File: config.mk
export PLATFORM = ihp-sg13g2
export DESIGN_NAME = unidade_controle_rodada
export DESIGN_NICKNAME = d
export VERILOG_FILES = /design/src/rtl/unidade_controle_rodada_pkg.sv /design/src/rtl/unidade_controle_rodada_contador_timeout.sv /design/src/rtl/unidade_controle_rodada.sv
export SDC_FILE = /design/constraint.sdc
export NUM_CORES = 1
export LEC_CHECK = 0
export BUFFER_PORTS_ARGS = -buffer_cell sg13g2_buf_2
export CORE_MARGIN = 20
export CORE_UTILIZATION = 30
export DETAILED_ROUTE_END_ITERATION = 16
export RECOVER_POWER = 100
export SLEW_MARGIN = 20
export SYNTH_ARGS = -nofsm -noshare
export SYNTH_HDL_FRONTEND = slang
export SYNTH_HIERARCHICAL = 1
export SYNTH_SLANG_ARGS = --single-unit
File: constraint.sdc
create_clock -name i_clock -period 2.7 [get_ports i_clock]
set_clock_uncertainty 0.05 [all_clocks]
set_input_delay 0.135 -clock i_clock [delete_from_list [all_inputs] [get_ports i_clock]]
set_output_delay 0.135 -clock i_clock [all_outputs]
set_load 0.03 [all_outputs]
File: src/rtl/unidade_controle_rodada_pkg.sv
// Shared types for the ultimate tic-tac-toe round controller.
// State codes are fixed numbers because the hex display and datapath decode them.
// Helper identifies the two move-waiting states where the timer runs.
package unidade_controle_rodada_pkg;

  typedef enum logic [3:0] {
    INICIAL       = 4'h0,
    PREPARA       = 4'h1,
    ESPERA_MACRO  = 4'h2,
    REG_MACRO     = 4'h3,
    VALIDA_MACRO  = 4'h4,
    ESPERA_MICRO  = 4'h5,
    REG_MICRO     = 4'h6,
    VALIDA_MICRO  = 4'h7,
    ESCREVE       = 4'h8,
    CHECA_MICRO   = 4'h9,
    ESCREVE_MACRO = 4'hA,
    CHECA_FIM     = 4'hB,
    TROCA         = 4'hC,
    DESTINO       = 4'hD,
    FIM           = 4'hE
  } estado_t;

  function automatic logic eh_espera(input estado_t e);
    return (e == ESPERA_MACRO) || (e == ESPERA_MICRO);
  endfunction

endpackage

File: src/rtl/unidade_controle_rodada_contador_timeout.sv
// Per-move timer: counts while enabled, saturates at TIMEOUT and flags o_fim.
// Latency: o_fim is a decode of the registered count (visible the cycle count==TIMEOUT).
// No backpressure; TIMEOUT=0 keeps o_fim low forever.
module contador_timeout #(
  parameter int TIMEOUT = 5000,
  parameter int TW      = 13
) (
  input  logic i_clock,
  input  logic i_reset,
  input  logic i_limpa,
  input  logic i_conta,
  output logic o_fim
);

  logic [TW-1:0] r_valor;
  logic          w_fim;

  assign w_fim = (TIMEOUT != 0) && (r_valor == TW'(TIMEOUT));
  assign o_fim = w_fim;

  // count up while enabled, hold once the limit is reached so it never wraps
  always_ff @(posedge i_clock) begin
    if (i_reset || i_limpa) begin
      r_valor <= '0;
    end else if (i_conta && !w_fim) begin
      r_valor <= r_valor + 1'b1;
    end
  end

endmodule

File: src/rtl/unidade_controle_rodada.sv
// Round-sequencing Moore FSM for ultimate tic-tac-toe; drives datapath strobes and prompts.
// Latency: outputs registered alongside state; accepted press to escreve_micro is 3 cycles.
// A move is taken only on a fresh press (button seen released in the waiting state first).
module unidade_controle_rodada
  import unidade_controle_rodada_pkg::*;
#(
  parameter int TIMEOUT = 5000,
  parameter int TW      = 13
) (
  input  logic       i_clock,
  input  logic       i_reset,
  input  logic       i_iniciar,
  input  logic       i_tem_jogada,
  input  logic       i_macro_valida,
  input  logic       i_destino_valido,
  input  logic       i_micro_livre,
  input  logic       i_micro_vencida,
  input  logic       i_fim_jogo,
  output logic       o_zera,
  output logic       o_registra_macro,
  output logic       o_carrega_destino,
  output logic       o_registra_micro,
  output logic       o_escreve_micro,
  output logic       o_escreve_macro,
  output logic       o_troca_jogador,
  output logic       o_jogar_macro,
  output logic       o_jogar_micro,
  output logic       o_pronto,
  output logic       o_timeout,
  output logic [3:0] o_db_estado
);

  estado_t    r_estado;
  logic       r_armado;
  logic       r_zera, r_registra_macro, r_carrega_destino, r_registra_micro;
  logic       r_escreve_micro, r_escreve_macro, r_troca_jogador;
  logic       r_jogar_macro, r_jogar_micro, r_pronto, r_timeout;
  logic [3:0] r_db_estado;

  estado_t    w_prox;
  logic       w_expirou;
  logic       w_pressao;
  logic       w_fim_tempo;

  contador_timeout #(
    .TIMEOUT (TIMEOUT),
    .TW      (TW)
  ) u_contador (
    .i_clock (i_clock),
    .i_reset (i_reset),
    .i_limpa (!eh_espera(r_estado)),
    .i_conta (eh_espera(r_estado)),
    .o_fim   (w_fim_tempo)
  );

  assign w_pressao = i_tem_jogada && r_armado;

  // next-state decision; timer expiry takes priority over a simultaneous press
  always_comb begin
    w_prox    = r_estado;
    w_expirou = 1'b0;
    case (r_estado)
      INICIAL:       if (i_iniciar) w_prox = PREPARA;
      PREPARA:       w_prox = ESPERA_MACRO;
      ESPERA_MACRO: begin
        if (w_fim_tempo) begin
          w_prox    = FIM;
          w_expirou = 1'b1;
        end else if (w_pressao) begin
          w_prox = REG_MACRO;
        end
      end
      REG_MACRO:     w_prox = VALIDA_MACRO;
      VALIDA_MACRO:  w_prox = i_macro_valida ? ESPERA_MICRO : ESPERA_MACRO;
      ESPERA_MICRO: begin
        if (w_fim_tempo) begin
          w_prox    = FIM;
          w_expirou = 1'b1;
        end else if (w_pressao) begin
          w_prox = REG_MICRO;
        end
      end
      REG_MICRO:     w_prox = VALIDA_MICRO;
      VALIDA_MICRO:  w_prox = i_micro_livre ? ESCREVE : ESPERA_MICRO;
      ESCREVE:       w_prox = CHECA_MICRO;
      CHECA_MICRO:   w_prox = i_micro_vencida ? ESCREVE_MACRO : CHECA_FIM;
      ESCREVE_MACRO: w_prox = CHECA_FIM;
      CHECA_FIM:     w_prox = i_fim_jogo ? FIM : TROCA;
      TROCA:         w_prox = DESTINO;
      DESTINO:       w_prox = i_destino_valido ? ESPERA_MICRO : ESPERA_MACRO;
      FIM:           if (i_iniciar) w_prox = PREPARA;
      default:       w_prox = INICIAL;
    endcase
  end

  // state, release-arming flag and registered output decodes of the next state
  always_ff @(posedge i_clock) begin
    if (i_reset) begin
      r_estado          <= INICIAL;
      r_armado          <= 1'b0;
      r_zera            <= 1'b0;
      r_registra_macro  <= 1'b0;
      r_carrega_destino <= 1'b0;
      r_registra_micro  <= 1'b0;
      r_escreve_micro   <= 1'b0;
      r_escreve_macro   <= 1'b0;
      r_troca_jogador   <= 1'b0;
      r_jogar_macro     <= 1'b0;
      r_jogar_micro     <= 1'b0;
      r_pronto          <= 1'b0;
      r_timeout         <= 1'b0;
      r_db_estado       <= 4'h0;
    end else begin
      r_estado          <= w_prox;
      // armed once the button has been seen released while staying in a waiting state
      r_armado          <= eh_espera(w_prox) && (w_prox == r_estado) &&
                           (r_armado || !i_tem_jogada);
      r_zera            <= (w_prox == PREPARA);
      r_registra_macro  <= (w_prox == REG_MACRO);
      r_carrega_destino <= (r_estado == DESTINO) && (w_prox == ESPERA_MICRO);
      r_registra_micro  <= (w_prox == REG_MICRO);
      r_escreve_micro   <= (w_prox == ESCREVE);
      r_escreve_macro   <= (w_prox == ESCREVE_MACRO);
      r_troca_jogador   <= (w_prox == TROCA);
      r_jogar_macro     <= (w_prox == ESPERA_MACRO);
      r_jogar_micro     <= (w_prox == ESPERA_MICRO);
      r_pronto          <= (w_prox == FIM);
      r_timeout         <= (w_prox == PREPARA) ? 1'b0 : (r_timeout || w_expirou);
      r_db_estado       <= w_prox;
    end
  end

  assign o_zera            = r_zera;
  assign o_registra_macro  = r_registra_macro;
  assign o_carrega_destino = r_carrega_destino;
  assign o_registra_micro  = r_registra_micro;
  assign o_escreve_micro   = r_escreve_micro;
  assign o_escreve_macro   = r_escreve_macro;
  assign o_troca_jogador   = r_troca_jogador;
  assign o_jogar_macro     = r_jogar_macro;
  assign o_jogar_micro     = r_jogar_micro;
  assign o_pronto          = r_pronto;
  assign o_timeout         = r_timeout;
  assign o_db_estado       = r_db_estado;

endmodule
======== Word level (Yosys, flattened, before mapping) ========
Cells that the tools add are included.
word-level totals
  output and inout bits ................... 15
  register bits after elaboration ......... 29
  input port bits ......................... 9
cells by class
  add/subtract/negate cells ............... 1
  multiplexer cells ....................... 13
  equal/unequal tests ..................... 25
  reduce and logical (&&, ||, !) cells .... 17
operator list
  cell                                           number
  case mux 4 bit (14 select lines)               1
  == test 4 bit, second input constant           11
  == test 4 x 3 -> 1 bit, second input constant  6
  2-to-1 mux 4 bit                               6
  == test 4 x 2 -> 1 bit, second input constant  4
  adder 13 x 1 -> 13 bit, second input constant  1
  == test 13 bit, second input constant          1
  == test 4 x 1 -> 1 bit, second input constant  2
  2-to-1 mux 3 bit                               2
  OR reduction 2 bit                             3
  logical AND 1 bit                              5
  logical OR 1 bit                               5
  == test 4 bit                                  1
  zero test 4 bit                                1
  zero test 1 bit                                3
  2-to-1 mux 1 bit                               3
  2-to-1 mux 2 bit                               1

======== Longest topological paths before layout ========
Gate-level depths: netlist (run 1).
  depth in word-level cells ............... 8
  depth in mapped cells ................... 10

======== Modules after synthesis ========
The synthesis (run 1) kept the hierarchy.
by module, submodules not included
  module                   times used  area an instance (um2)  cells each
  unidade_controle_rodada  1           1785.3                  117
  contador_timeout         1           1201.1                  70

======== Worst setup path before layout (run 1) ========
No wires, ideal clock.
  path kind ............................... flip-flop to flip-flop
  start ................................... register, netlist name o_db_estado[0]
  end ..................................... register u_contador.r_valor[11]
  setup time .............................. 0.124 ns
  cell stages (with the launch flop) ...... 10
  path slack .............................. 1.043 ns
  buffers on the path ..................... 1
  arrival time ............................ 1.483 ns
  required time ........................... 2.526 ns
  path through ............................ dfrbpq_1 > buf_8 > nand2b_2 > nor2_1 > a21oi_1 > nor2_1 > nand4_1 > nor4_1 > xnor2_1 > nor2_1
RTL lines
  what                  line                                            source
  end signal, assigned  unidade_controle_rodada_contador_timeout.sv:26  r_valor <= r_valor + 1'b1;
  end, declared         unidade_controle_rodada_contador_timeout.sv:15  logic [TW-1:0] r_valor;

==> results of run 1 <==
kinds of logic (layout without fill, tap and decap cells):
kind of cell | Yosys count | in the layout | synth area share (%)
buf+inv | 19 | 54 | 6.01
xor+xnor | 13 | 13 | 6.32
flops | 29 | 29 | 47.6
simple gates | 104 | 104 | 32.6
mux | 1 | 1 | 0.608
compound gates | 19 | 19 | 6.44
other cells | 2 | 29 | 0.486
power by group:
group | switching, W | internal, W
combinational | 0.0000420 | 0.0000222
sequential | 0.00000362 | 0.000589
clock | 0.000103 | 0.000125
stage by stage:
step                      total power, W  hold slack [ns]  util (%)
after global placement          0.000666            0.260      35.4
after CTS                       0.000898           0.0240      37.0
after detailed placement        0.000665            0.243      35.4
final                           0.000885           0.0324      36.4
after global routing            0.000919           0.0217      36.4
after floorplan                 0.000653            0.169         -
synthesized netlist by cell type (3+ instances only):
cell / instances / area share, %
and2_1: 3 / 0.91
nor2_1: 26 / 6.3
nor2b_1: 7 / 2.1
a221oi_1: 3 / 1.5
dfrbpq_1: 29 / 48
buf_8: 3 / 2.4
or3_1: 3 / 1.3
a21oi_1: 8 / 2.4
and4_1: 3 / 1.5
o21ai_1: 6 / 1.8
nand2_1: 15 / 3.6
xor2_1: 3 / 1.5
nand3b_1: 3 / 1.3
nand3_1: 10 / 3.0
inv_1: 12 / 2.2
nand2b_1: 8 / 2.4
nor4_1: 9 / 3.3
xnor2_1: 10 / 4.9
nor3_1: 4 / 1.2
final cells by class:
class                      instances  area (um^2)  share of cell area [%]
sequential                        29         1420                    41.6
multi-input combinational        137         1340                    39.2
timing repair buffer              30          232                    6.80
tie                               29          210                    6.16
clock buffer                       9          131                    3.82
inverter                          12         65.3                    1.91
clock inverter                     3         16.3                   0.478
final timing paths:
check / to / slack, ns / cells past startpoint
worst min-delay path: o_db_estado[3] / 0.03 / 2
worst min register to register: o_timeout / 0.26 / 2
worst max-delay path: u_contador/r_valor[12] / 0.80 / 9
worst max register to register: u_contador/r_valor[12] / 0.80 / 9
worst reg2reg max path, stage delays in order (launching register included):
cell and delay, ns:
dfrbpq_1 0.22, buf_1 0.16, nand2b_1 0.19, nor2_1 0.09, a21oi_1 0.05, nor2_1 0.24, nand4_1 0.37, nor4_1 0.25
xnor2_1 0.13, nor2_1 0.04
layout by cell type, fill, tap and decap left out, types with 5 or more instances in the layout:
master / n
a21oi_1: 8
buf_1: 22
buf_2: 8
buf_4: 9
dfrbpq_1: 29
inv_1: 15
nand2_1: 15
nand2b_1: 9
nand3_1: 10
nor2_1: 27
nor2b_1: 8
nor3_1: 5
nor4_1: 10
o21ai_1: 6
tiehi: 29
xnor2_1: 10
routing by layer:
| layer | GRT usage [%] | wire, um |
|---|---|---|
| Metal2 | 9.52 | 2660 |
| Metal3 | 6.19 | 2400 |
| Metal4 | 0 | 35 |
| Metal5 | 0 | 0 |
==> flow_metrics.py, run 1 <==
metrics = {
    "worst_setup_path": {
        "crit_path_cell_trace": "buf_1 > nand2b_1 > nor2_1 > a21oi_1 > nor2_1 > nand4_1 > nor4_1 > xnor2_1 > nor2_1",
        "worstSetupStartpoint": "o_db_estado[1]",
        "slowest_stage": "nand4_1",
        "regToRegStartpoint": "o_db_estado[1]",
        "critPathLaunchType": "register",
        "cp_num_buf_inv": 1,
        "cp_slowest_stage_delay_ns": 0.36,
        "cp_data_required_time_ns": 2.75,
        "arrival_ns": 1.95,
        "critPathTopFamily": "simple AND/OR/NAND/NOR gates",
        "end_kind": "register",
        "crit_top_cell": "nor2_1",
        "crit_path_max_fanout": 8,
        "critPathKind": "reg -> reg",
    },
    "power_and_ir_drop": {
        "pwr_density_cell_nw_per_um2": 259,
        "cellLeakagePower_nw": 375,
        "ir_worst_vdd_v": 0.00185,
    },
    "clock_tree": {
        "numCtsBuffers": 9,
        "cts_tree": "built",
        "numClockSinks": 29,
        "ctsHoldBuffers": 0,
        "cts.htree.levels": 3,
        "post_cts_resized": 0,
        "root_buffer": "buf_4",
        "cts_buffer_depth": 2,
        "clk_pin_slew_ns": 0.04,
        "clk_latency_ns": 0.22,
        "post-cts-setup-buffer-count": 0,
    },
    "logic_synthesis": {
        "synth_cells": 187,
        "synth.distinct_cells": 33,
        "seq_area_frac_synth_pct": 47.6,
        "synth_flop_cell": "dfrbpq_1",
        "yosys_warnings": 4,
        "synth_area_um2": 2990,
        "avgSynthCellArea_um2": 16.0,
        "ys_ff_latch": 29,
    },
    "sta": {
        "maxSlewViolCount": 0,
        "finalCritPeriodShare_pct": 70.2,
        "rsz0062_at_grt": "false",
        "drv_fanout": 0,
        "hold_viol": 0,
        "finalSetupViolCount": 0,
        "relSlewSlack_pct": 87.1,
        "setup_slack_ns": 0.804,
        "tightest_slew_ns": 0.322,
        "setup_tns_ns": 0,
        "fin_crit_ns": 1.90,
        "fmax_mhz": 527,
    },
    "grt": {
        "first_global_vias": 1365,
        "grt_usage_pct": 3.83,
        "grt_pass1_wl_um": 8170,
        "grt_overflow": 0,
        "grt_max_degree": 9,
        "antenna_found_initial": 0,
    },
    "finish": {
        "fillers": 648,
        "largest_reg_flops": 13,
        "synthToLayoutAreaGrowth_pct": 14.4,
        "nets": 257,
        "layoutNonFillerInstCount": 249,
        "stdcell_area_um2": 3420,
        "antenna_cells": 0,
        "drive_gt1_share_pct": 7.23,
        "regMostFlops": "u_contador/r_valor",
    },
    "floorplanning": {
        "die_y_um": 140,
        "die_w_um": 140,
        "initial_core_util_pct": 31.8,
        "taps": 0,
        "io_pins": 24,
        "row_count": 25,
        "core_area_um2": 9390,
        "die-area_um2": 19500,
    },
    "detailed_routing": {
        "drcViolationCount": 0,
        "ant_nets": 0,
        "wl_per_cell_um": 20.5,
        "first_iter_violations": 60,
        "drt_wl_total_um": 5100,
        "viasPerCell": 5.44,
        "vias": 1355,
        "drt-pass1-iter-count": 4,
    },
    "flow_run": {
        "maxCapViolCount": 0,
    },
    "place": {
        "pre_cts_ws_ns": 0.891,
        "io_buffers": 23,
        "place_hpwl_um": 3980,
        "gp_congestion": 0.484,
        "place_area_um2": 3330,
        "dpl.cell_count": 237,
    },
    "status": {
        "status": "finished, final reports clean",
    },
    "worst_hold_path": {
        "hold_path.class": "in -> reg",
        "min_from": "i_reset",
    },
}
Note: power is estimated with default switching activity, not from simulation.
==> run 2, diff against run 1 <==
==> constraint.sdc (replaced) <==
create_clock -name i_clock -period 1.54 [get_ports i_clock]
set_clock_uncertainty 0.05 [all_clocks]
set_input_delay 0.077 -clock i_clock [delete_from_list [all_inputs] [get_ports i_clock]]
set_output_delay 0.077 -clock i_clock [all_outputs]
set_load 0.03 [all_outputs]
==> run 2 against run 1 <==
The run now ends with setup timing unresolved. Design area rose by 14%. Die area did not move. Power rose by 78%. Core utilization rose by 4.9 points. First-iteration DRC count rose by 12%. Routed wire length rose by 8.3%. Sequential power rose by 75%. Critical path depth rose by 1.
==> flow_metrics.py, run 2 (same netlist as run 1, synthesis figures left out) <==
metrics = {
    "power_and_ir_drop": {
        "netSwitchingFraction_pct": 17.1,
        "power.internal_w": 0.00131,
        "pwr-share-seq_pct": 65.8,
        "ir_worst_vdd_v": 0.00452,
        "switchingPower_w": 0.000270,
        "cellLeakagePower_nw": 353,
        "p_clk_share_pct": 25.2,
        "pwr_density_cell_nw_per_um2": 407,
        "p_comb_share_pct": 9.1,
    },
    "worst_setup_path": {
        "crit_path_max_fanout": 3,
        "regToRegStartpoint": "u_contador/r_valor[7]",
        "reg2reg_depth": 10,
        "arrival_ns": 1.61,
        "end_kind": "register",
        "cp_slowest_stage_delay_ns": 0.25,
        "regToRegSetupSlack_ns": -0.02,
        "critPathLaunchType": "register",
        "critPathTopFamily": "simple AND/OR/NAND/NOR gates",
        "critPathKind": "reg -> reg",
        "crit_path_cell_trace": "nand3_1 > nor4_2 > and4_2 > a21oi_1 > nand2_1 > a21oi_2 > or4_1 > nor2_2 > buf_1 > and4_1",
        "cp_num_buf_inv": 1,
        "r2r_end": "o_troca_jogador",
        "cp_data_required_time_ns": 1.59,
        "slowest_stage": "or4_1",
    },
    "detailed_routing": {
        "drcViolationCount": 0,
        "wl_per_cell_um": 18.8,
        "first_iter_violations": 67,
        "drt_wl_total_um": 5530,
        "vias": 1504,
        "viasPerCell": 5.12,
        "ant_nets": 0,
        "drt-pass1-iter-count": 4,
    },
    "sta": {
        "finalCritPeriodShare_pct": 101,
        "maxSlewViolCount": 0,
        "relSlewSlack_pct": 90.8,
        "setup_tns_ns": -0.0196,
        "drv_fanout": 0,
        "fmax_mhz": 641,
        "fin_crit_ns": 1.56,
        "hold_viol": 0,
        "rsz0062_at_grt": "true",
        "setup_slack_ns": -0.0196,
        "tightest_slew_ns": 0.231,
        "finalSetupViolCount": 1,
    },
    "finish": {
        "nets": 302,
        "multi_input_area_um2": 1430,
        "fillers": 615,
        "regMostFlops": "u_contador/r_valor",
        "drive_gt1_share_pct": 13.3,
        "final_common_cell": "buf_1",
        "seq_area_um2": 1420,
        "antenna_cells": 0,
        "mostFrequentLayoutCells": "57 x buf_1, 29 x dfrbpq_1, 29 x tiehi, 22 x nor2_1, 15 x inv_1",
        "stdcell_area_um2": 3880,
        "synthToLayoutAreaGrowth_pct": 29.9,
        "largest_reg_flops": 13,
    },
    "clock_tree": {
        "root_buffer": "buf_4",
        "numClockSinks": 29,
        "cts_buffer_depth": 2,
        "cts_tree": "built",
        "cts.htree.levels": 3,
        "clk_pin_slew_ns": 0.03,
        "clk_latency_ns": 0.22,
        "numCtsBuffers": 9,
    },
    "floorplanning": {
        "row_count": 25,
        "taps": 0,
        "die_y_um": 140,
        "core_area_um2": 9390,
        "die_w_um": 140,
        "initial_core_util_pct": 31.8,
        "die-area_um2": 19500,
        "io_pins": 24,
    },
    "place": {
        "pre_cts_ws_ns": -0.0267,
        "place_hpwl_um": 4370,
        "io_buffers": 23,
        "place_area_um2": 3560,
        "gp_congestion": 0.483,
    },
    "worst_hold_path": {
        "hold_depth": 4,
        "hold_path.class": "in -> reg",
        "min_from": "i_tem_jogada",
        "holdPathEnd": "r_armado",
    },
    "grt": {
        "grt_pass1_wl_um": 8790,
        "antenna_found_initial": 0,
        "grt_max_degree": 9,
        "first_global_vias": 1491,
        "grt_usage_pct": 4.11,
        "grt_overflow": 0,
    },
    "status": {
        "violations": "setup timing",
        "status": "finished, violations left",
    },
    "flow_run": {
        "maxCapViolCount": 0,
    },
}
## run 2: cell types whose count changed in the layout (fill, tap and decap cells not counted), sizes merged
cell	delta
dlygate4sd3	+4
buf	+41
## run 2: layout make-up
type / count / share of cell area (%)
Sequential cell: 29 / 36.6
Timing Repair Buffer: 75 / 15.6
Clock buffer: 9 / 3.37
Tie cell: 29 / 5.43
Clock inverter: 3 / 0.421
Multi-Input combinational cell: 137 / 36.9
Inverter: 12 / 1.68
## run 2: metal layers
| metal | routed length, um | track usage, % | part of all wire (%) |
|---|---|---|---|
| Metal3 | 2630 | 6.93 | 48 |
| Metal2 | 2780 | 9.83 | 50 |
| Metal4 | 120 | 0 | 2.2 |
| Metal5 | 0 | 0 | 0 |
## run 2: through the flow
stage                     power, W  hold slack, ns  utilization [%]  instances
after floorplan            0.00114           0.111                -        214
after global placement     0.00118           0.213             38.0        268
after detailed placement   0.00118           0.209             38.0        268
after CTS                  0.00159          0.0289             40.4        286
after global routing       0.00164          0.0353             41.3        294
final                      0.00158          0.0402             41.3        294
## run 2: power by group through the flow
stage	sequential, W	combinational, W	clock, W
2_1_floorplan	0.00106	0.0000864	0
3_3_place_gp	0.00105	0.000133	0
3_5_place_dp	0.00105	0.000132	0
4_1_cts	0.00104	0.000137	0.000414
5_1_grt	0.00104	0.000159	0.000440
6_report	0.00104	0.000143	0.000398
## run 2: repair_timing
| item | in CTS | in global routing |
|---|---|---|
| endpoints found under the hold margin | 3 | 0 |
| pin swaps | 1 | 12 |
| gates resized for setup | 0 | 10 |
| hold buffers | 4 | 0 |
| gates cloned | 0 | 0 |
| endpoints found under the setup margin | 1 | 8 |
| setup buffers | 2 | 9 |
## run 2: worst min-delay path, delay by kind of cell
kind | cells | cell delay (ns)
simple gates | 1 | 0.04
buf+inv | 1 | 0.07
compound gates | 2 | 0.09
## run 2: worst max path at each step
stage	slack (ns)	cells past startpoint	to	startpoint
2_1_floorplan	-0.02	9	u_contador/r_valor[11]	o_db_estado[0]
3_3_place_gp	0.03	10	o_jogar_macro	u_contador/r_valor[9]
3_5_place_dp	-0.03	10	r_armado	u_contador/r_valor[9]
4_1_cts	0.005	10	r_armado	u_contador/r_valor[9]
5_1_grt	-0.13	10	r_armado	u_contador/r_valor[7]
6_report	-0.02	10	o_troca_jogador	u_contador/r_valor[7]
==> run 3, diff against run 2 <==
--- a/config.mk
+++ b/config.mk
@@ -10,8 +10,10 @@
 export CORE_UTILIZATION = 30
 export DETAILED_ROUTE_END_ITERATION = 16
 export RECOVER_POWER = 100
+export SETUP_SLACK_MARGIN = 0.02
 export SLEW_MARGIN = 20
 export SYNTH_ARGS = -nofsm -noshare
 export SYNTH_HDL_FRONTEND = slang
 export SYNTH_HIERARCHICAL = 1
 export SYNTH_SLANG_ARGS = --single-unit
+export TNS_END_PERCENT = 30
==> run 3 against run 2 <==
The flow still finishes with violations (setup timing). Clock power rose by 11%. Combinational power about the same. Design area down 0.23%. Maximum frequency is 0.76% higher. Critical endpoint is now r_armado.
==> flow_metrics.py, run 3 (same netlist as run 1, synthesis figures left out) <==
metrics = {
    "grt": {
        "grt_pass1_wl_um": 9450,
        "grt_usage_pct": 4.42,
        "grt_max_degree": 9,
        "first_global_vias": 1586,
        "grt_overflow": 0,
        "antenna_found_initial": 0,
    },
    "worst_setup_path": {
        "arrival_ns": 1.59,
        "end_kind": "register",
        "crit_path_max_fanout": 5,
        "cp_data_required_time_ns": 1.58,
        "critPathLaunchType": "register",
        "critPathKind": "reg -> reg",
    },
    "sta": {
        "fmax_mhz": 646,
        "hold_viol": 0,
        "finalSetupViolCount": 1,
        "finalCritPeriodShare_pct": 101,
        "relSlewSlack_pct": 89.9,
        "fin_crit_ns": 1.55,
        "rsz0062_at_grt": "true",
        "drv_fanout": 0,
        "maxSlewViolCount": 0,
        "tightest_slew_ns": 0.254,
        "hold_slack_ns": 0.0598,
        "setup_slack_ns": -0.00775,
    },
    "finish": {
        "finish.utilization_pct": 41.2,
        "regMostFlops": "u_contador/r_valor",
        "nets": 295,
        "synthToLayoutAreaGrowth_pct": 29.6,
        "drive_gt1_share_pct": 13.7,
        "final_common_cell": "buf_1",
        "mostFrequentLayoutCells": "57 x buf_1, 29 x tiehi, 28 x dfrbpq_1, 24 x nor2_1, 15 x inv_1",
        "fillers": 630,
        "largest_reg_flops": 13,
        "antenna_cells": 0,
    },
    "floorplanning": {
        "core_area_um2": 9390,
        "die_y_um": 140,
        "die-area_um2": 19500,
        "initial_core_util_pct": 31.8,
        "row_count": 25,
        "taps": 0,
        "io_pins": 24,
        "die_w_um": 140,
    },
    "detailed_routing": {
        "wl_per_cell_um": 20.3,
        "wl_metal4_um": 78,
        "viasPerCell": 5.34,
        "drt_wl_total_um": 5910,
        "wl_metal3_um": 2570,
        "wl_metal2_um": 3260,
        "drcViolationCount": 0,
        "vias": 1554,
        "drt-pass1-iter-count": 4,
        "first_iter_violations": 74,
        "ant_nets": 0,
    },
    "power_and_ir_drop": {
        "power.total_w": 0.00163,
        "netSwitchingFraction_pct": 17.7,
        "ir_worst_vdd_v": 0.00405,
        "p_comb_share_pct": 9.0,
        "pwr-share-seq_pct": 63.8,
        "switchingPower_w": 0.000289,
        "p_clk_share_pct": 27.2,
        "cellLeakagePower_nw": 350,
        "pwr_density_cell_nw_per_um2": 421,
        "power.internal_w": 0.00134,
    },
    "flow_run": {
        "maxCapViolCount": 0,
    },
    "clock_tree": {
        "cts_buffer_depth": 2,
        "clk_latency_ns": 0.23,
        "root_buffer": "buf_4",
        "cts.htree.levels": 3,
        "numClockSinks": 29,
        "numCtsBuffers": 9,
        "clk_pin_slew_ns": 0.04,
        "cts_tree": "built",
    },
    "worst_hold_path": {
        "hold_path.class": "in -> reg",
    },
    "status": {
        "violations": "setup timing",
        "status": "finished, violations left",
    },
    "place": {
        "gp_congestion": 0.474,
        "io_buffers": 23,
        "pre_cts_ws_ns": -0.0143,
        "place_hpwl_um": 4440,
    },
}
run 3: cell types whose count changed in the layout (fill, tap and decap cells not counted), moves of 2 or more:
| cell | delta |
|---|---|
| nor2_2 | -2 |
| nor2_1 | +2 |
| buf_2 | -2 |
| nor4_1 | -2 |
| nor4_2 | +2 |
run 3: what timing repair did:
action | in CTS | in global routing
gates resized for setup | 2 | 7
hold buffers | 3 | 0
endpoints found under the hold margin | 3 | 0
pin swaps | 5 | 9
setup buffers | 3 | 8
endpoints found under the setup margin | 6 | 14
run 3: power groups by stage:
stage | Combinational, W | Clock, W | Sequential (W)
final | 0.000146 | 0.000443 | 0.00104
after global routing | 0.000162 | 0.000489 | 0.00104
after CTS | 0.000133 | 0.000455 | 0.00104
after detailed placement | 0.000127 | 0 | 0.00105
after global placement | 0.000126 | 0 | 0.00105
after floorplan | 0.0000861 | 0 | 0.00106
run 3: per-layer routing:
| metal | vias to the layer above | GRT usage [%] | part of all wire (%) |
|---|---|---|---|
| Metal4 | 0 | 0 | 1.3 |
| Metal3 | 31 | 6.61 | 43 |
| Metal5 | - | 0 | 0 |
| Metal1 | 830 | - | - |
| Metal2 | 693 | 11.7 | 55 |
run 3: worst max-delay path, stage by stage, from the launching register on:
cell and delay [ns]:
dfrbpq_1 0.19, nand3_1 0.12, nor4_2 0.11, and4_2 0.23
a21oi_2 0.06, a221oi_1 0.20, nor3_2 0.09, buf_1 0.09
and3_1 0.09, o21ai_1 0.10, a221oi_1 0.08
run 3: area by class of cell:
type	instances	area, um^2	area share, %
flip-flops and latches	29	1420	36.8
tie cells	29	210	5.44
clock inverters	3	16.3	0.422
inverters	12	65.3	1.69
clock buffers	13	160	4.13
multi-input cells	137	1450	37.6
repair buffers	68	543	14.0
run 3: path summary, 6_finish.rpt:
check / startpoint / end / slack (ns) / cells past startpoint
max: u_contador/r_valor[8] / r_armado / -0.008 / 10
min: i_tem_jogada / r_armado / 0.06 / 4
max reg2reg: u_contador/r_valor[8] / r_armado / -0.008 / 10
min reg2reg: o_timeout / o_timeout / 0.25 / 2
run 3: metrics by stage:
stage / area (um^2) / std cells / setup TNS [ns]
detailed placement: 3550 / 261 / -0.0333
global route: 3870 / 291 / -0.554
finish: 3870 / 291 / -0.00775
floorplan: 3230 / 214 / 0
global placement: 3550 / 261 / 0
CTS: 3820 / 283 / 0
